### config.mk
export PLATFORM = ihp-sg13g2
export DESIGN_NAME = fx2_fifo_sched
export DESIGN_NICKNAME = d
export VERILOG_FILES = /design/src/rtl/fx2_fifo_sched.sv
export SDC_FILE = /design/constraint.sdc
export NUM_CORES = 1
export LEC_CHECK = 0
export ABC_AREA = 1
export BUFFER_PORTS_ARGS = -buffer_cell sg13g2_buf_4
export CORE_MARGIN = 20
export CORE_UTILIZATION = 45
export DETAILED_ROUTE_END_ITERATION = 16
export GPL_TIMING_DRIVEN = 0
export HOLD_SLACK_MARGIN = 0.15
export MAX_ROUTING_LAYER = Metal4
export PLACE_DENSITY = 0.67
export REMOVE_ABC_BUFFERS = 1
export SLEW_MARGIN = 15
export SYNTH_ARGS = -nofsm -noshare
export SYNTH_HDL_FRONTEND = slang
export SYNTH_SLANG_ARGS = --single-unit
### constraint.sdc
create_clock -name fx2_clk -period 2.12 [get_ports fx2_clk]
set_clock_uncertainty 0.15 [all_clocks]
set_input_delay 0.424 -clock fx2_clk [delete_from_list [all_inputs] [get_ports fx2_clk]]
set_output_delay 0.424 -clock fx2_clk [all_outputs]
set_load 0.005 [all_outputs]
### src/rtl/fx2_fifo_sched.sv
// fx2_fifo_sched
//   Arbitrates the FX2 slave-FIFO bus between three streams: command bytes
//   read from the host OUT endpoint, register reply bytes and timetag sample
//   records written to host IN endpoints. Manages FIFOADR / bus-direction
//   turnaround, record-aligned sample bursts, PKTEND after a reply and flushing
//   of a partial sample packet after an idle period.
//
// Ports
//   fx2_clk, reset        sole clock, synchronous active-high reset
//   fx2_flags[2:0]        [0] cmd EP not empty, [1] reply EP not full,
//                         [2] sample EP not full (active-high)
//   fx2_fd_in/out/oe      FD bus input, output, output enable (1 = FPGA drives)
//   fx2_fifoadr           endpoint select
//   fx2_slrd/slwr/sloe/pktend  active-low FX2 strobes
//   cmd_data/valid/ready  command byte stream to the register parser
//   reply_data/valid/end/ready  reply byte stream from the register block
//   sample_data/valid/ready     sample byte stream from the sample packer
module fx2_fifo_sched #(
  parameter logic [1:0]  CMD_EP       = 2'b00,
  parameter logic [1:0]  REPLY_EP     = 2'b10,
  parameter logic [1:0]  SAMPLE_EP    = 2'b11,
  parameter int unsigned RECORD_BYTES = 6,
  parameter int unsigned SAMPLE_BURST = 512,
  parameter int unsigned PKT_BYTES    = 512,
  parameter int unsigned FLUSH_CYCLES = 4096
) (
  input  logic       fx2_clk,
  input  logic       reset,
  input  logic [2:0] fx2_flags,
  input  logic [7:0] fx2_fd_in,
  output logic [7:0] fx2_fd_out,
  output logic       fx2_fd_oe,
  output logic [1:0] fx2_fifoadr,
  output logic       fx2_slrd,
  output logic       fx2_slwr,
  output logic       fx2_sloe,
  output logic       fx2_pktend,
  output logic [7:0] cmd_data,
  output logic       cmd_valid,
  input  logic       cmd_ready,
  input  logic [7:0] reply_data,
  input  logic       reply_valid,
  input  logic       reply_end,
  output logic       reply_ready,
  input  logic [7:0] sample_data,
  input  logic       sample_valid,
  output logic       sample_ready
);

  localparam int unsigned REC_W   = (RECORD_BYTES > 1) ? $clog2(RECORD_BYTES) : 1;
  localparam int unsigned PKT_W   = (PKT_BYTES > 1) ? $clog2(PKT_BYTES) : 1;
  localparam int unsigned BURST_W = $clog2(SAMPLE_BURST + 1);
  localparam int unsigned IDLE_W  = $clog2(FLUSH_CYCLES + 1);

  localparam logic [REC_W-1:0]   REC_LAST  = REC_W'(RECORD_BYTES - 1);
  localparam logic [PKT_W-1:0]   PKT_LAST  = PKT_W'(PKT_BYTES - 1);
  localparam logic [BURST_W-1:0] BURST_MAX = BURST_W'(SAMPLE_BURST);
  localparam logic [IDLE_W-1:0]  IDLE_MAX  = IDLE_W'(FLUSH_CYCLES);

  typedef enum logic [2:0] {
    S_IDLE,
    S_TURN,
    S_RD,
    S_WR_REPLY,
    S_WR_SAMPLE,
    S_PKTEND
  } state_t;

  state_t state;
  state_t target;        // state entered after a TURN cycle
  logic   dir_out;       // bus direction of the last grant: 1 = FPGA writes

  logic [REC_W-1:0]   rec_cnt;
  logic [PKT_W-1:0]   pkt_cnt;
  logic [BURST_W-1:0] burst_cnt;
  logic [IDLE_W-1:0]  idle_cnt;

  // Request qualification
  logic cmd_req, reply_req, sample_req, flush_due;
  logic rd_fire, reply_fire, sample_fire, sample_exit, flush_take;

  assign cmd_req    = fx2_flags[0] & cmd_ready;
  assign reply_req  = reply_valid & fx2_flags[1];
  assign sample_req = sample_valid & fx2_flags[2];
  assign flush_due  = (idle_cnt == IDLE_MAX) && (rec_cnt == '0) && (pkt_cnt != '0);

  // A sample grant is released either to a competing request (at a record
  // boundary once the burst minimum is met, or at once when the sample EP is
  // full) or to a pending flush. On the release cycle no byte is accepted, so
  // a flag drop coinciding with the yield never produces a strobe.
  assign sample_exit = (state == S_WR_SAMPLE) &&
                       (flush_due ||
                        ((cmd_req || reply_req) &&
                         (((burst_cnt >= BURST_MAX) && (rec_cnt == '0)) || !fx2_flags[2])));

  assign rd_fire      = (state == S_RD) && cmd_req;
  assign reply_ready  = (state == S_WR_REPLY) && fx2_flags[1];
  assign sample_ready = (state == S_WR_SAMPLE) && fx2_flags[2] && !sample_exit;
  assign reply_fire   = reply_ready && reply_valid;
  assign sample_fire  = sample_ready && sample_valid;

  // Data strobes follow the same-cycle handshake; everything that only
  // depends on the grant (sloe, fd_oe, fifoadr, pktend) is registered below.
  assign fx2_slrd   = !rd_fire;
  assign fx2_slwr   = !(reply_fire || sample_fire);
  assign fx2_fd_out = (state == S_WR_SAMPLE) ? sample_data : reply_data;

  // IDLE arbitration
  logic       pick_valid;
  logic [1:0] pick_adr;
  logic       pick_out;
  state_t     pick_state;

  always_comb begin
    pick_valid = 1'b0;
    pick_adr   = fx2_fifoadr;
    pick_out   = dir_out;
    pick_state = S_IDLE;
    if (cmd_req) begin
      pick_valid = 1'b1;
      pick_adr   = CMD_EP;
      pick_out   = 1'b0;
      pick_state = S_RD;
    end else if (reply_req) begin
      pick_valid = 1'b1;
      pick_adr   = REPLY_EP;
      pick_out   = 1'b1;
      pick_state = S_WR_REPLY;
    end else if (sample_req) begin
      pick_valid = 1'b1;
      pick_adr   = SAMPLE_EP;
      pick_out   = 1'b1;
      pick_state = S_WR_SAMPLE;
    end else if (flush_due) begin
      pick_valid = 1'b1;
      pick_adr   = SAMPLE_EP;
      pick_out   = 1'b1;
      pick_state = S_PKTEND;
    end
  end

  assign flush_take = (state == S_IDLE) && pick_valid && (pick_state == S_PKTEND);

  // Registered output values on entering a granted state, shared by the
  // direct IDLE path and the TURN path.
  state_t entry_state;
  logic   entry_sloe, entry_oe, entry_pktend;

  always_comb begin
    entry_state  = (state == S_TURN) ? target : pick_state;
    entry_sloe   = (entry_state != S_RD);
    entry_oe     = (entry_state == S_WR_REPLY) || (entry_state == S_WR_SAMPLE);
    entry_pktend = (entry_state != S_PKTEND);
  end

  // Bus FSM
  always_ff @(posedge fx2_clk) begin
    if (reset) begin
      state       <= S_IDLE;
      target      <= S_IDLE;
      dir_out     <= 1'b0;
      fx2_fifoadr <= CMD_EP;
      fx2_sloe    <= 1'b1;
      fx2_pktend  <= 1'b1;
      fx2_fd_oe   <= 1'b0;
      cmd_valid   <= 1'b0;
      cmd_data    <= '0;
    end else begin
      cmd_valid <= rd_fire;
      if (rd_fire) begin
        cmd_data <= fx2_fd_in;
      end

      unique case (state)
        S_IDLE: begin
          if (pick_valid) begin
            fx2_fifoadr <= pick_adr;
            dir_out     <= pick_out;
            if ((pick_adr != fx2_fifoadr) || (pick_out != dir_out)) begin
              state  <= S_TURN;
              target <= pick_state;
            end else begin
              state      <= pick_state;
              fx2_sloe   <= entry_sloe;
              fx2_fd_oe  <= entry_oe;
              fx2_pktend <= entry_pktend;
            end
          end
        end

        S_TURN: begin
          state      <= target;
          fx2_sloe   <= entry_sloe;
          fx2_fd_oe  <= entry_oe;
          fx2_pktend <= entry_pktend;
        end

        S_RD: begin
          if (!cmd_req) begin
            state    <= S_IDLE;
            fx2_sloe <= 1'b1;
          end
        end

        S_WR_REPLY: begin
          if (reply_fire && reply_end) begin
            state      <= S_PKTEND;
            fx2_pktend <= 1'b0;
            fx2_fd_oe  <= 1'b0;
          end
        end

        S_WR_SAMPLE: begin
          if (sample_exit) begin
            state     <= S_IDLE;
            fx2_fd_oe <= 1'b0;
          end
        end

        S_PKTEND: begin
          state      <= S_IDLE;
          fx2_pktend <= 1'b1;
        end

        default: begin
          state <= S_IDLE;
        end
      endcase
    end
  end

  // Sample stream bookkeeping. rec_cnt survives a mid-record yield so the
  // record resumes on the next grant; the packet/idle counts are cleared in
  // the cycle the flush wins arbitration so it cannot re-trigger.
  always_ff @(posedge fx2_clk) begin
    if (reset) begin
      rec_cnt   <= '0;
      pkt_cnt   <= '0;
      burst_cnt <= '0;
      idle_cnt  <= '0;
    end else begin
      if (sample_fire) begin
        rec_cnt  <= (rec_cnt == REC_LAST) ? '0 : rec_cnt + REC_W'(1);
        pkt_cnt  <= (pkt_cnt == PKT_LAST) ? '0 : pkt_cnt + PKT_W'(1);
        idle_cnt <= '0;
        if (burst_cnt != BURST_MAX) begin
          burst_cnt <= burst_cnt + BURST_W'(1);
        end
      end else if (flush_take) begin
        pkt_cnt  <= '0;
        idle_cnt <= '0;
      end else if ((pkt_cnt != '0) && (idle_cnt != IDLE_MAX)) begin
        idle_cnt <= idle_cnt + IDLE_W'(1);
      end

      // A fresh sample grant starts a new burst.
      if ((state != S_WR_SAMPLE) && (entry_state == S_WR_SAMPLE) &&
          ((state == S_TURN) || ((state == S_IDLE) && pick_valid))) begin
        burst_cnt <= '0;
      end
    end
  end

endmodule

### ihp-sg13g2_excerpts/config.mk
# Excerpt of ihp-sg13g2/config.mk
# A value set with ?= is a default, which the design's own settings replace.
export DONT_USE_CELLS += \
sg13g2_lgcp_1 \
sg13g2_sighold \
sg13g2_slgcp_1 \
sg13g2_dfrbp_2
export IO_PLACER_V ?= Metal2
export IO_PLACER_H ?= Metal3
export MIN_ROUTING_LAYER    ?= Metal2
export MAX_ROUTING_LAYER    ?= Metal5
### ihp-sg13g2_excerpts/tech.lef
# Excerpt of ihp-sg13g2/lef/sg13g2_tech.lef
LAYER Metal2
  TYPE ROUTING ;
  DIRECTION VERTICAL ;
  PITCH 0.48 ;
  WIDTH 0.20 ;
END Metal2
LAYER Metal3
  TYPE ROUTING ;
  DIRECTION HORIZONTAL ;
  PITCH 0.42 ;
  WIDTH 0.20 ;
END Metal3
LAYER Metal4
  TYPE ROUTING ;
  DIRECTION VERTICAL ;
  PITCH 0.48 ;
  WIDTH 0.20 ;
END Metal4
LAYER Metal5
  TYPE ROUTING ;
  DIRECTION HORIZONTAL ;
  PITCH 0.42 ;
  WIDTH 0.20 ;
END Metal5
# Excerpt of ihp-sg13g2/lef/sg13g2_stdcell.lef
SITE CoreSite
  CLASS CORE ;
  SIZE 0.48 BY 3.78 ;
END CoreSite
### ihp-sg13g2_excerpts/setRC.tcl
# Excerpt of ihp-sg13g2/setRC.tcl
# Resistance in kohm and capacitance in pF, per um of wire. Final timing uses extracted values instead.
set_layer_rc -layer Metal2 -resistance 2.53519E-03 -capacitance 1.69121E-04
set_layer_rc -layer Metal3 -resistance 1.54329E-03 -capacitance 1.82832E-04
set_layer_rc -layer Metal4 -resistance 6.31424E-04 -capacitance 1.66454E-04
set_layer_rc -layer Metal5 -resistance 6.84051E-04 -capacitance 8.57431E-05
set_wire_rc -signal -resistance 2.07259E-03 -capacitance 1.73072E-04
set_wire_rc -clock -resistance 2.48603E-03 -capacitance 1.44812E-04
### ihp-sg13g2_excerpts/cells.lib
/* Parts of the Liberty data used for synthesis and timing (excerpt, values as in the source).
   Cells: for some kinds of gate, the type with the most instances after synthesis (run 1). Some
   cells of the worst setup path after layout (run 1) are included. Delay tables are given for some
   arcs of that path, cut to the rows and columns near its slews and loads. Where several tables fit
   an arc's edges, the slowest sets its delay; tables that set no delay on this path are left out.
   Other cells, attributes and tables are omitted. */
/* ihp-sg13g2/lib/sg13g2_stdcell_typ_1p20V_25C.lib */
library (sg13g2_stdcell_typ_1p20V_25C) {
  delay_model : table_lookup;
  capacitive_load_unit (1,pf);
  leakage_power_unit : "1pW";
  time_unit : "1ns";
  voltage_unit : "1V";
  nom_temperature : 25;
  nom_voltage : 1.2;
  operating_conditions (sg13g2_stdcell_typ_1p20V_25C) {
    process : 1;
    temperature : 25;
    voltage : 1.2;
  }
  lu_table_template (TIMING_DELAY_7x7ds1) {
    variable_1 : input_net_transition;
    variable_2 : total_output_net_capacitance;
  }
  cell (sg13g2_a21oi_1) {
    area : 9.072;
    pin (Y) {
      direction : "output";
      function : "!((A1*A2)+B1)";
      timing () {
        related_pin : "B1";
        timing_sense : negative_unate;
        timing_type : combinational;
        when : "(A1 * !A2)";
        cell_fall (TIMING_DELAY_7x7ds1) {
          index_1 ("0.0186, 0.0966");
          index_2 ("0.001, 0.0234");
          values ( \
            "0.0222611, 0.0743531", \
            "0.0440485, 0.120523" \
          );
        }
      }
    }
    pin (A1) {
      direction : "input";
      capacitance : 0.00301392;
    }
    pin (A2) {
      direction : "input";
      capacitance : 0.00304949;
    }
    pin (B1) {
      direction : "input";
      capacitance : 0.00287829;
    }
  }
  cell (sg13g2_buf_1) {
    area : 7.2576;
    pin (X) {
      direction : "output";
      function : "A";
      timing () {
        related_pin : "A";
        timing_sense : positive_unate;
        timing_type : combinational;
        cell_rise (TIMING_DELAY_7x7ds1) {
          index_1 ("0.0186, 0.0966");
          index_2 ("0.001, 0.0234");
          values ( \
            "0.0497009, 0.115315", \
            "0.0829743, 0.149228" \
          );
        }
      }
    }
    pin (A) {
      direction : "input";
      capacitance : 0.00226339;
    }
  }
  cell (sg13g2_dfrbpq_1) {
    area : 48.9888;
    cell_leakage_power : 510.516;
    pin (Q) {
      direction : "output";
      function : "IQ";
    }
    pin (CLK) {
      direction : "input";
      capacitance : 0.00276968;
    }
    pin (D) {
      direction : "input";
      capacitance : 0.00141962;
    }
    pin (RESET_B) {
      direction : "input";
      capacitance : 0.00508666;
    }
    ff (IQ,IQN) {
      clear : "RESET_B'";
      clocked_on : "CLK";
      next_state : "D";
    }
  }
  cell (sg13g2_inv_1) {
    area : 5.4432;
    cell_leakage_power : 63.0032;
    pin (Y) {
      direction : "output";
      function : "!(A)";
    }
    pin (A) {
      direction : "input";
      capacitance : 0.00286745;
    }
  }
  cell (sg13g2_nand2_1) {
    area : 7.2576;
    cell_leakage_power : 81.2456;
    pin (Y) {
      direction : "output";
      function : "!(A*B)";
    }
    pin (A) {
      direction : "input";
      capacitance : 0.00288593;
    }
    pin (B) {
      direction : "input";
      capacitance : 0.00297812;
    }
  }
  cell (sg13g2_nand3_1) {
    area : 9.072;
    pin (Y) {
      direction : "output";
      function : "!(A*B*C)";
      timing () {
        related_pin : "A";
        timing_sense : negative_unate;
        timing_type : combinational;
        cell_fall (TIMING_DELAY_7x7ds1) {
          index_1 ("0.0186, 0.0966, 0.174");
          index_2 ("0.001, 0.0234, 0.039");
          values ( \
            "0.0439296, 0.180243, 0.273306", \
            "0.0694206, 0.217081, 0.310674", \
            "0.0856332, 0.252329, 0.347774" \
          );
        }
      }
    }
    pin (A) {
      direction : "input";
      capacitance : 0.00287977;
    }
    pin (B) {
      direction : "input";
      capacitance : 0.00300949;
    }
    pin (C) {
      direction : "input";
      capacitance : 0.00297917;
    }
  }
  cell (sg13g2_nor2_1) {
    area : 7.2576;
    cell_leakage_power : 82.9235;
    pin (Y) {
      direction : "output";
      function : "!(A+B)";
    }
    pin (A) {
      direction : "input";
      capacitance : 0.00304068;
    }
    pin (B) {
      direction : "input";
      capacitance : 0.00291906;
    }
  }
  cell (sg13g2_nor2_2) {
    area : 10.8864;
    pin (Y) {
      direction : "output";
      function : "!(A+B)";
      timing () {
        related_pin : "B";
        timing_sense : negative_unate;
        timing_type : combinational;
        cell_rise (TIMING_DELAY_7x7ds1) {
          index_1 ("0.0966, 0.174");
          index_2 ("0.001, 0.0234");
          values ( \
            "0.0515849, 0.133242", \
            "0.062146, 0.161613" \
          );
        }
      }
    }
    pin (A) {
      direction : "input";
      capacitance : 0.00580332;
    }
    pin (B) {
      direction : "input";
      capacitance : 0.00560432;
    }
  }
}
Word level (Yosys, flattened, before mapping)
Cells that the tools add are included.
{"block": "word_totals", "regBits": 56, "inputBits": 33, "out_inout_bits": 26, "elab_cells": 128}
{"block": "op_classes", "n_addsub": 4, "n_lt_le_gt_ge": 1, "n_eq_ne": 23, "muxes": 40, "n_bitwise": 3, "n_reduce_logical": 44}
{"op": "2-to-1 mux 3 bit", "n": 11}
{"op": "2-to-1 mux 9 bit", "n": 3}
{"op": "logical AND 1 bit", "n": 17}
{"op": "2-to-1 mux 1 bit", "n": 17}
{"op": "== test 3 bit (second input constant)", "n": 5}
{"op": "case mux 3 bit (5 select lines)", "n": 1}
{"op": "adder 13 x 1 -> 13 bit (second input constant)", "n": 1}
{"op": "== test 13 bit (second input constant)", "n": 1}
{"op": "!= test 13 bit (second input constant)", "n": 1}
{"op": "AND reduction 4 bit", "n": 3}
{"op": "adder 10 x 1 -> 10 bit (second input constant)", "n": 1}
{"op": ">= comparator 10 bit (second input constant)", "n": 1}
{"op": "!= test 10 bit (second input constant)", "n": 1}
{"op": "adder 9 x 1 -> 9 bit (second input constant)", "n": 1}
{"op": "== test 3 x 2 -> 1 bit (second input constant)", "n": 3}
{"op": "== test 9 bit (second input constant)", "n": 1}
{"op": "nonzero test 9 bit", "n": 1}
{"op": "2-to-1 mux 2 bit", "n": 4}
{"op": "2-to-1 mux 8 bit", "n": 1}
{"op": "!= test 2 bit (second input constant)", "n": 4}
{"op": "case mux 1 bit (4 select lines)", "n": 2}
{"op": "nonzero test 4 bit", "n": 2}
{"op": "logical OR 1 bit", "n": 7}
{"op": "zero test 3 bit", "n": 2}
{"op": "other kinds (17)", "n": 24}

Logic depth before layout (Yosys ltp)
Gate-level depths: netlist (run 1).
{"block": "depth", "ltp_word": 13, "depth_mapped": 14, "ltp_nobuf": 14}

Worst setup path before layout (run 1)
Ideal clock, no wire load.
{"block": "synth_timing", "path_kind": "input to register", "startpoint": "input port cmd_ready", "endpoint": "register burst_cnt[6]", "setup_time_ps": 129, "arrival_time_ps": 1408, "t_required_ps": 1841, "path_slack_ps": 433, "path_stages": 10, "n_path_buf": 0, "cell_sequence": "nand2_1 > nand2_1 > nand2_1 > nand3_1 > nor2_2 > inv_2 > nor2_2 > nand2b_1 > xnor2_1 > nor3_2"}
{"block": "synth_via", "elab_chain_len": 9, "word_cells_on_any_way": 18, "classes_between": "eq/ne (1); mux (3); bitwise (1); reduce/logical (13)"}
{"item": "from (decl)", "line_no": "40", "rtl": "input logic cmd_ready,"}
{"item": "AND 1 bit *", "line_no": "82", "rtl": "assign cmd_req = fx2_flags[0] & cmd_ready;"}
{"item": "branches (longest 8 deep; another with 2-to-1 mux 3 bit)"}
{"item": "to (signal assigned)", "line_no": "247", "rtl": "burst_cnt <= burst_cnt + BURST_W'(1);"}
{"item": "to (decl)", "line_no": "75", "rtl": "logic [BURST_W-1:0] burst_cnt;"}
Every way passes the cells marked *.
A chain may end at the register's enable or synchronous reset.

Worst setup path in the final report (run 1)
{"block": "layout_timing", "startpoint": "register state[0]", "endpoint": "output port fx2_slwr"}
{"block": "layout_via", "elab_chain_len": 7, "word_cells_on_any_way": 11, "classes_between": "eq/ne (2); reduce/logical (9)"}
{"item": "from (decl)", "line_no": "69", "rtl": "state_t state;"}
{"item": "from (signal assigned)", "line_no": "183", "rtl": "state <= pick_state;"}
{"item": "from (signal assigned)", "line_no": "192", "rtl": "state <= target;"}
{"item": "== test 3 bit", "line_no": "91, 98"}
{"item": "logical AND 1 bit", "line_no": "91", "rtl": "assign sample_exit = (state == S_WR_SAMPLE) &&"}
{"item": "zero test 1 bit", "line_no": "98", "rtl": "assign sample_ready = (state == S_WR_SAMPLE) && fx2_flags[2] && !sample_exit;"}
{"item": "logical AND 1 bit", "line_no": "98"}
{"item": "logical AND 1 bit", "line_no": "100", "rtl": "assign sample_fire = sample_ready && sample_valid;"}
{"item": "logical OR 1 bit *", "line_no": "105", "rtl": "assign fx2_slwr = !(reply_fire || sample_fire);"}
{"item": "zero test 1 bit *", "line_no": "105"}
{"item": "to (decl)", "line_no": "35", "rtl": "output logic fx2_slwr,"}
Every way passes the cells marked *; elsewhere a longest branch is shown, timed or not.

The excerpt's cells in the synthesized netlist (run 1)
{"cell_type": "nand2_1", "n": 63, "area_um2": 457.2}
{"cell_type": "dfrbpq_1", "n": 56, "area_um2": 2743.4}
{"cell_type": "nor2_1", "n": 56, "area_um2": 406.4}
{"cell_type": "inv_1", "n": 48, "area_um2": 261.3}
{"cell_type": "a21oi_1", "n": 44, "area_um2": 399.2}
{"cell_type": "nand3_1", "n": 18, "area_um2": 163.3}
{"cell_type": "buf_1", "n": 7, "area_um2": 50.8}
{"cell_type": "nor2_2", "n": 4, "area_um2": 43.5}
{"cell_type": "other types (24)", "n": 115, "area_um2": 1270.0}
{"cell_type": "all cells", "n": 411, "area_um2": 5795.1}

Cell delays on the worst setup path of the routed design (run 1)
Extracted parasitics: loads include the wires, and delays are computed at the effective capacitance, not at the whole load.
{"block": "layout_path_start", "path_kind": "register to output", "launch_clk_at_ns": 0.2319}
{"cell_type": "dfrbpq_1", "arc": "CLK to Q", "edge_in_out": "rise to fall", "input_wire_delay_ns": 0.0000, "input_slew_ns": 0.0482, "fanout": 8, "load_pF": 0.0374, "cell_delay_ns": 0.2540, "t_out_ns": 0.4859}
{"cell_type": "nor2_2", "arc": "A to Y", "edge_in_out": "fall to rise", "input_wire_delay_ns": 0.0009, "input_slew_ns": 0.1199, "fanout": 2, "load_pF": 0.0071, "cell_delay_ns": 0.0876, "t_out_ns": 0.5744}
{"cell_type": "nand2_1", "arc": "A to Y", "edge_in_out": "rise to fall", "input_wire_delay_ns": 0.0000, "input_slew_ns": 0.0576, "fanout": 2, "load_pF": 0.0120, "cell_delay_ns": 0.0920, "t_out_ns": 0.6665}
{"cell_type": "buf_2", "arc": "A to X", "edge_in_out": "fall to fall", "input_wire_delay_ns": 0.0001, "input_slew_ns": 0.0826, "fanout": 8, "load_pF": 0.0466, "cell_delay_ns": 0.1528, "t_out_ns": 0.8194}
{"cell_type": "inv_1", "arc": "A to Y", "edge_in_out": "fall to rise", "input_wire_delay_ns": 0.0002, "input_slew_ns": 0.0812, "fanout": 2, "load_pF": 0.0112, "cell_delay_ns": 0.0738, "t_out_ns": 0.8935}
{"cell_type": "nand3_1", "arc": "A to Y", "edge_in_out": "rise to fall", "input_wire_delay_ns": 0.0001, "input_slew_ns": 0.0627, "fanout": 2, "load_pF": 0.0102, "cell_delay_ns": 0.1170, "t_out_ns": 1.0106}
{"cell_type": "nor2_2", "arc": "B to Y", "edge_in_out": "fall to rise", "input_wire_delay_ns": 0.0001, "input_slew_ns": 0.1088, "fanout": 2, "load_pF": 0.0069, "cell_delay_ns": 0.0755, "t_out_ns": 1.0862}
{"cell_type": "buf_1", "arc": "A to X", "edge_in_out": "rise to rise", "input_wire_delay_ns": 0.0000, "input_slew_ns": 0.0601, "fanout": 4, "load_pF": 0.0203, "cell_delay_ns": 0.1241, "t_out_ns": 1.2103}
{"cell_type": "a21oi_1", "arc": "B1 to Y", "edge_in_out": "rise to fall", "input_wire_delay_ns": 0.0001, "input_slew_ns": 0.0903, "fanout": 1, "load_pF": 0.0069, "cell_delay_ns": 0.0620, "t_out_ns": 1.2724}
{"cell_type": "buf_4", "arc": "A to X", "edge_in_out": "fall to fall", "input_wire_delay_ns": 0.0001, "input_slew_ns": 0.0744, "fanout": 1, "load_pF": 0.0092, "cell_delay_ns": 0.0949, "t_out_ns": 1.3674}
{"block": "layout_capture", "arrival_time_ns": 1.3675, "t_required_ns": 1.5460, "path_slack_ns": 0.1785}

==> results of run 1 <==
-- worst min-delay path, cell delays in order (launching register included) --
cell and delay, ns:
dfrbpq_1 0.18, inv_1 0.04, a21oi_1 0.05
-- per-layer routing --
metal   up-vias  track usage, %  wire length, µm
Metal5        -               -                0
Metal4        0               0               91
Metal3       14           9.970             4581
Metal2     1237           17.01             6136
Metal1     1584               -                -
-- cells in the final DEF (no fill, tap or decap), drive strengths merged, types with 7 or more instances in the layout --
cell | netlist | routed
buf | 9 | 84
nand2 | 67 | 67
nor2 | 60 | 60
dfrbpq | 56 | 56
tiehi | 1 | 56
inv | 50 | 50
a21oi | 46 | 46
o21ai | 25 | 25
nor3 | 24 | 24
nand3 | 18 | 18
nor2b | 12 | 12
xnor2 | 10 | 10
mux2 | 8 | 8
nand2b | 7 | 7
-- what timing repair did --
action | 4_1_cts | 5_1_grt
setup buffers | 1 | 0
resized for setup | 1 | 7
endpoints found under the hold margin | 0 | 0
endpoints found under the setup margin | 9 | 17
pin swaps | 1 | 0
-- cells by family (layout without fill, tap and decap cells) --
| group | Yosys count | count (layout) | synth area share, % |
|---|---|---|---|
| other cells | 1 | 56 | 0.1252 |
| flops | 56 | 56 | 47.34 |
| compound gates | 76 | 76 | 12.33 |
| buf+inv | 59 | 134 | 6.105 |
| xor+xnor | 13 | 13 | 3.256 |
| simple gates | 198 | 198 | 28.33 |
| mux | 8 | 8 | 2.505 |
-- worst max-delay path by stage --
stage	end	slack (ns)
floorplan	burst_cnt[6]	0.30
global placement	burst_cnt[6]	-0.20
detailed placement	burst_cnt[4]	-0.21
CTS	burst_cnt[4]	0.04
global route	burst_cnt[4]	0.02
finish	fx2_slwr	0.18
-- area by class of cell --
cell class	instances	area, µm²	share of cell area (%)
clock buffer	9	130.6	1.805
inverter	50	279.4	3.862
multi-input combinational	295	2694	37.24
sequential	56	2743	37.91
tie	56	406.4	5.617
timing repair buffer	75	981.6	13.57
-- state kept, by name, summed over array words and instances (netlist names) --
register and cells:
burst_cnt 10, fx2_sloe 1, cmd_valid 1, fx2_fifoadr 2, rec_cnt 3, state 3
pkt_cnt 9, idle_cnt 13, fx2_pktend 1, target 3, dir_out 1, fx2_fd_oe 1
cmd_data 8
-- metrics by stage --
step	setup slack (ns)	util, %	setup TNS [ns]	area (µm²)
after CTS	0.03761	58.12	0	7218
after floorplan	0.3019	-	0	6120
after detailed placement	-0.2068	57.00	-1.323	7078
after global routing	0.01995	58.27	0	7236
final	0.1785	58.27	0	7236
after global placement	-0.2003	56.06	-1.690	6962
-- power groups by stage --
stage          clock network (W)  logic [W]  registers [W]
6_report                0.000379   0.000326        0.00152
5_1_grt                 0.000439   0.000366        0.00152
4_1_cts                 0.000403   0.000326        0.00152
3_5_place_dp                   0   0.000324        0.00154
3_3_place_gp                   0   0.000313        0.00154
2_1_floorplan                  0   0.000181        0.00154
==> qor.csv, run 1 <==
metric,value,unit
initial antenna violation count,0,
Starting Density,46.67,%
largest net degree at the start of global routing,9,
combinational share of power,14.6,%
Clock Sinks,56,
die width,153.5,µm
clock share of power,17.0,%
WL per Instance,19.98,µm
arrival time at the worst endpoint,1.37,ns
RSZ-0062 raised after global routing,no,
crit path capture type,output pin,
slew margin rel.,86.71,%
Die Ht,153.5,µm
"Avg Cell Area, Syn",14.10,µm²
CTS Root Cell,buf_4,
post-synthesis cell count,411,
via count,2835,
share of power burned in registers,68.3,%
Sw Share,18.99,%
Final Cycle Share,91.58,%
Synth Register Bits,56,
n_taps,0,
cell taking the most area after synthesis,dfrbpq_1,
critical path's slowest cell,dfrbpq_1,
area share of the largest cell type after synthesis,47.34,%
worst reg2reg path startpoint,state[0],
post-synthesis cell type count,32,
Hold Crit Depth,2,
pins over their slew limit,0,
worst-skew pair later-pin latency,0.24,ns
share of cells above drive strength 1,16.45,%
Syn. warnings,1,
Worst setup SP type,flip-flop,
CTS Buffer Depth,2,
Hold Slack,0.1509,ns
WP data required,1.55,ns
core area,12420,µm²
CP Cell Sequence,nor2_2 -> nand2_1 -> buf_2 -> inv_1 -> nand3_1 -> nor2_2 -> buf_1 -> a21oi_1 -> buf_4,
Detail Placement HPWL,8.740,mm
vias in the first global route,3009,
"count leader, synth",nand2_1,
Layout fillers,715,
LEAKAGE,351.2,nW
Hold Path Class,flip-flop to flip-flop,
# diodes,0,
"reg-to-reg slack, setup",0.22,ns
Worst Tran Pin Value,0.3332,ns
H-tree depth,3,
All-Layer GR Usage,9.086,%
Final ANT Viol Nets,0,
Pwr per Cell Area,307.7,nW/µm²
worst hold start,target[0],
final net count,576,
maximum fanout along the worst path,8,
Num CTS Buffers,9,
DR pass1 iterations,4,
critical path depth in cells,9,
reg-to-reg critical path endpoint,burst_cnt[4],
MaxCap Viol Count,0,
max-fanout violation count,0,
"Reg clk slew, reported paths",0.06,ns
"Top cell by count, worst path",nor2_2,
Final Hold Fails,0,
Routed WL,10.81,mm
drt first-iter violations,125,
I/O Buffers,58,
Worst Path Buf+Inv,4,
CTS tree,done,
Area Growth Syn to Fin,24.86,%
Final Setup Violations,0,
Net Sw Power,0.0004228,W
via-per-instance ratio,5.240,
Int Pwr,0.001803,W
Area contributors post-synth,"dfrbpq_1 47%, nand2_1 7.9%, nor2_1 7.0%, a21oi_1 6.9%, inv_1 4.5%",
Top delay family on crit path,buffers and inverters,
gpl congestion,0.6217,
residual overflow from global routing,0,
max incr delay on CP,0.25,ns
Layout Cells excl Fill,541,
Pwr Total,0.002226,W
"Top FF cell, synth",dfrbpq_1,
status,finished clean,
reg2reg path depth,14,
DRC errors left,0,
placed cells,531,
crit path from,state[0],
clock period minus worst slack,1.942,ns
first-pass GRT wire length,17.93,mm
peak supply drop,0.005437,V
Post-synth top cells,"63 x nand2_1, 56 x dfrbpq_1, 56 x nor2_1",
Mapped Area,5795,µm²
hold_buf cts,0,
num rows,29,
full die area,23560,µm²
Hold EP,target[0],
post-synthesis sequential area ratio,47.34,%
io pins,59,
CP Class,flip-flop to output pin,
Fmax,0.5151,GHz
Power figures use the tool's default switching activity.
==> inputs of run 2 (changes only) <==
--- a/config.mk
+++ b/config.mk
@@ -14,7 +14,6 @@
 export HOLD_SLACK_MARGIN = 0.15
 export MAX_ROUTING_LAYER = Metal4
 export PLACE_DENSITY = 0.67
-export REMOVE_ABC_BUFFERS = 1
 export SLEW_MARGIN = 15
 export SYNTH_ARGS = -nofsm -noshare
 export SYNTH_HDL_FRONTEND = slang
==> run 2 against run 1 <==
Final cell count rose by 1.1%. First-iteration DRC count rose by 7.2%. Sequential share of layout area decreased by 0.35 points. Critical path depth is 1 higher. Global-route usage about the same. Maximum frequency fell by 0.73%. Via count increased by 0.11%. Critical endpoint unchanged. Largest cell class unchanged. Highest routed layer unchanged.
==> qor.csv, run 2 (synthesis results as in run 1) <==
metric,value,unit
status,finished clean,
Layout Cells excl Fill,547,
share of cells above drive strength 1,17.18,%
"most common cell after layout, fill and taps aside",buf_4,
drt first-iter violations,134,
residual overflow from global routing,0,
Clock Sinks,56,
DRC errors left,0,
peak supply drop,0.002092,V
first-pass GRT wire length,18.05,mm
CTS Buffer Depth,2,
Routed WL,10.96,mm
Final ANT Viol Nets,0,
I/O Buffers,57,
Worst setup SP type,flip-flop,
register name with the most flops,idle_cnt,
slew margin rel.,90.60,%
Metal2 Routed Length,6.195,mm
Hold Crit Depth,1,
CTS Root Cell,buf_4,
full die area,23560,µm²
initial antenna violation count,0,
clock period minus worst slack,1.956,ns
# diodes,0,
H-tree depth,3,
placed cells,535,
Hold Path Class,flip-flop to flip-flop,
arrival time at the worst endpoint,1.38,ns
Area Growth Syn to Fin,26.21,%
crit path capture type,output pin,
io pins,59,
Regs by FF count,"idle_cnt x13, burst_cnt x10, pkt_cnt x9",
RSZ-0062 raised after global routing,no,
MaxCap Viol Count,0,
Detail Placement HPWL,8.965,mm
CTS tree,done,
LEAKAGE,346.5,nW
max reg flops,13,
via-per-instance ratio,5.188,
maximum fanout along the worst path,8,
worst-skew pair later-pin latency,0.24,ns
reg2reg path depth,14,
final net count,582,
"Reg clk slew, reported paths",0.05,ns
num rows,29,
CP Class,flip-flop to output pin,
max-fanout violation count,0,
Metal3 WL,4.696,mm
Metal4 Wirelength,66,µm
pins over their slew limit,0,
final core occ,58.90,%
Final Hold Fails,0,
largest net degree at the start of global routing,9,
Pwr Total,0.002236,W
n_taps,0,
WP data required,1.55,ns
Hold Slack,0.1582,ns
Pwr per Cell Area,305.7,nW/µm²
Num CTS Buffers,9,
WL per Instance,20.03,µm
Starting Density,46.67,%
core area,12420,µm²
gpl congestion,0.6336,
Final Cycle Share,92.25,%
Final Setup Violations,0,
via count,2838,
die width,153.5,µm
vias in the first global route,2980,
DR pass1 iterations,4,
Fmax,0.5113,GHz
most frequent cells in the layout,"68 x buf_4, 62 x nand2_1, 56 x tiehi",
Worst Tran Pin Value,0.2356,ns
Die Ht,153.5,µm
All-Layer GR Usage,9.104,%
## run 2: changes by cell type in the layout (fill, tap and decap cells not counted), sizes merged
cell,previous run,this run
buf,84,90
## run 2: cell type report
| type | instances | area, µm² |
|---|---|---|
| sequential | 56 | 2747 |
| tie | 56 | 406.4 |
| clock buffer | 9 | 130.6 |
| fill | 728 | 5104 |
| buffer | 8 | 67.13 |
| timing repair buffer | 73 | 970.7 |
| inverter | 50 | 279.4 |
| multi-input combinational | 295 | 2713 |
## run 2: routing by layer
layer | track usage (%) | part of all wire (%) | up-vias
Metal2 | 16.74 | 57 | 1217
Metal5 | - | 0 | -
Metal4 | 0 | 0.60 | 0
Metal1 | - | - | 1603
Metal3 | 10.22 | 43 | 18
## run 2: critical path, stage by stage, from the launching register on
cell,delay (ns)
dfrbpq_2,0.23
nor2_2,0.07
nand2_1,0.06
buf_4,0.08
buf_4,0.10
inv_1,0.06
nand3_1,0.13
nor2_2,0.15
buf_8,0.12
a21oi_1,0.05
buf_4,0.10
## run 2: power breakdown
group	switching (W)	internal, W
logic	0.000176	0.000156
clock network	0.000223	0.000157
registers	0.0000273	0.00150
total	0.000426	0.00181
## run 2: path summary, 6_finish.rpt
check,from,end,slack [ns]
setup / recovery,state[0],fx2_slwr,0.16
hold / removal,pkt_cnt[8],pkt_cnt[8],0.16
setup reg to reg,state[0],burst_cnt[4],0.22
hold reg to reg,pkt_cnt[8],pkt_cnt[8],0.16
## run 2: through the flow
step                setup TNS, ns  cell area [µm²]  setup WS (ns)
floorplan                       0             6194         0.4329
global placement         -0.04420             7022       -0.04420
detailed placement        -0.2722             7109        -0.1210
CTS                             0             7254      0.0005917
global route                    0             7314        0.01371
finish                          0             7314         0.1643
## run 2: what timing repair did
item	CTS	global route
hold buffers	0	0
pin swaps	1	4
gates cloned	0	0
setup buffers	1	3
setup endpoints to repair	7	17
gates resized for setup	5	9
==> inputs of run 3 (changes only) <==
--- a/config.mk
+++ b/config.mk
@@ -8,12 +8,11 @@
 export ABC_AREA = 1
 export BUFFER_PORTS_ARGS = -buffer_cell sg13g2_buf_4
 export CORE_MARGIN = 20
-export CORE_UTILIZATION = 45
+export CORE_UTILIZATION = 30
 export DETAILED_ROUTE_END_ITERATION = 16
 export GPL_TIMING_DRIVEN = 0
 export HOLD_SLACK_MARGIN = 0.15
 export MAX_ROUTING_LAYER = Metal4
-export PLACE_DENSITY = 0.67
 export SLEW_MARGIN = 15
 export SYNTH_ARGS = -nofsm -noshare
 export SYNTH_HDL_FRONTEND = slang
==> run 3 against run 2 <==
First-iteration DRC count down 19%. Routed wire length up 5.9%. Sequential cell count stayed put. Final cell count increased by 0.73%. Maximum frequency decreased by 1.4%. Clock-buffer cell count did not move. Clock power grew 48%. Non-clock buffer count is 4 higher. Largest power group unchanged. Critical path depth grew 1. Setup slack worse by 0.027 ns.
==> qor.csv, run 3 (synthesis results as in run 1) <==
metric,value,unit
Final Cell Area,7410,µm²
Regs by FF count,"idle_cnt x13, burst_cnt x10, pkt_cnt x9",
worst-skew pair later-pin latency,0.18,ns
clock period minus worst slack,1.983,ns
most frequent cells in the layout,"63 x nand2_1, 59 x buf_4, 56 x tiehi",
# diodes,0,
Num CTS Buffers,9,
hold_buf cts,0,
Final ANT Viol Nets,0,
Worst Tran Pin Value,0.2360,ns
H-tree depth,3,
Worst setup SP type,flip-flop,
via count,2943,
vias in the first global route,3012,
Detail Placement HPWL,9.377,mm
Metal2 Routed Length,6.546,mm
crit path capture type,output pin,
WP data required,1.55,ns
Area Growth Syn to Fin,27.86,%
max reg flops,13,
Metal4 Wirelength,187,µm
Starting Density,30.70,%
Layout Cells excl Fill,551,
die width,179.0,µm
Final Setup Violations,0,
maximum fanout along the worst path,8,
share of cells above drive strength 1,17.42,%
CTS Buffer Depth,2,
final net count,586,
gpl congestion,0.6144,
largest net degree at the start of global routing,9,
slew margin rel.,90.59,%
Hold EP,pkt_cnt[8],
Layout fillers,1224,
arrival time at the worst endpoint,1.41,ns
LEAKAGE,744.0,nW
Final Cycle Share,93.54,%
via-per-instance ratio,5.341,
"most common cell after layout, fill and taps aside",nand2_1,
MaxCap Viol Count,0,
initial antenna violation count,0,
"Reg clk slew, reported paths",0.03,ns
All-Layer GR Usage,6.913,%
peak supply drop,0.005324,V
residual overflow from global routing,0,
Post-DP Area,7109,µm²
WL per Instance,21.07,µm
Clock Sinks,56,
first-pass GRT wire length,18.39,mm
io pins,59,
DRC errors left,0,
worst reg2reg path startpoint,state[0],
drt first-iter violations,109,
CTS tree,done,
CP Class,flip-flop to output pin,
reg2reg path depth,14,
n_taps,0,
DR pass1 iterations,4,
Final Hold Fails,0,
status,finished clean,
Multi-input gate area,2709,µm²
Reg area,2747,µm²
full die area,32040,µm²
Metal3 WL,4.873,mm
Die Ht,179.0,µm
core area,18880,µm²
Routed WL,11.61,mm
placed cells,535,
pins over their slew limit,0,
register name with the most flops,idle_cnt,
"reg-to-reg slack, setup",0.24,ns
Pwr per Cell Area,327.9,nW/µm²
Hold Path Class,flip-flop to flip-flop,
reg-to-reg critical path endpoint,burst_cnt[4],
max-fanout violation count,0,
num rows,36,
final core occ,39.25,%
I/O Buffers,57,
worst hold start,pkt_cnt[8],
Fmax,0.5043,GHz
Hold Slack,0.1606,ns
Hold Crit Depth,1,
CTS Root Cell,buf_8,
-- run 3: changes by cell type in the layout (fill, tap and decap cells not counted), sizes merged --
| cell | previous run | this run |
|---|---|---|
| buf | 90 | 94 |
-- run 3: power by group --
| group | switching (W) | total [W] | internal (W) |
|---|---|---|---|
| clock network | 0.000247 | 0.000561 | 0.000313 |
| registers | 0.0000270 | 0.00153 | 0.00150 |
| logic | 0.000182 | 0.000339 | 0.000156 |
| total | 0.000457 | 0.00243 | 0.00197 |
-- run 3: per-layer routing --
layer / vias to the layer above / GRT usage (%) / share of wire, %
Metal5: - / - / 0
Metal4: 0 / 0.01429 / 1.6
Metal3: 40 / 7.688 / 42
Metal2: 1296 / 12.81 / 56
Metal1: 1607 / - / -
-- run 3: worst max-delay path by stage --
stage / from / end / slack (ns) / cells after the start
2_1_floorplan: cmd_ready / burst_cnt[6] / 0.43 / 10
3_3_place_gp: cmd_ready / fx2_slwr / -0.05 / 9
3_5_place_dp: cmd_ready / fx2_slwr / -0.12 / 10
4_1_cts: state[0] / fx2_slwr / 0.001 / 11
5_1_grt: state[0] / fx2_slwr / -0.003 / 11
6_report: state[0] / fx2_slwr / 0.14 / 11
-- run 3: stage by stage --
step / worst slack (ns) / power [W] / TNS (ns)
after floorplan: 0.4329 / 0.001726 / 0
after global placement: -0.04943 / 0.001866 / -0.07506
after detailed placement: -0.1175 / 0.001877 / -0.5663
after CTS: 0.001323 / 0.002443 / 0
after global routing: -0.003189 / 0.002537 / -0.003189
final: 0.1369 / 0.002430 / 0
-- run 3: layout make-up --
type                            count  share of cell area (%)
Sequential cell                    56                   37.07
Timing Repair Buffer               76                   13.20
Multi-Input combinational cell    295                   36.56
Inverter                           50                   3.795
Clock buffer                        9                   2.865
Buffer                              9                   1.028
Tie cell                           56                   5.485
-- run 3: worst max-delay path, stage by stage, from the launching register on --
cell	delay, ns
dfrbpq_2	0.22
nor2_2	0.07
nand2_1	0.06
buf_4	0.08
buf_2	0.13
inv_2	0.06
nand3_1	0.13
nor2_2	0.11
buf_2	0.11
buf_4	0.11
a21oi_1	0.05
buf_4	0.10
-- run 3: what timing repair did --
item | 4_1_cts | 5_1_grt
cloned | 0 | 0
setup buffers | 1 | 6
endpoints found under the setup margin | 9 | 12
pin swaps | 2 | 3
resized for setup | 5 | 9
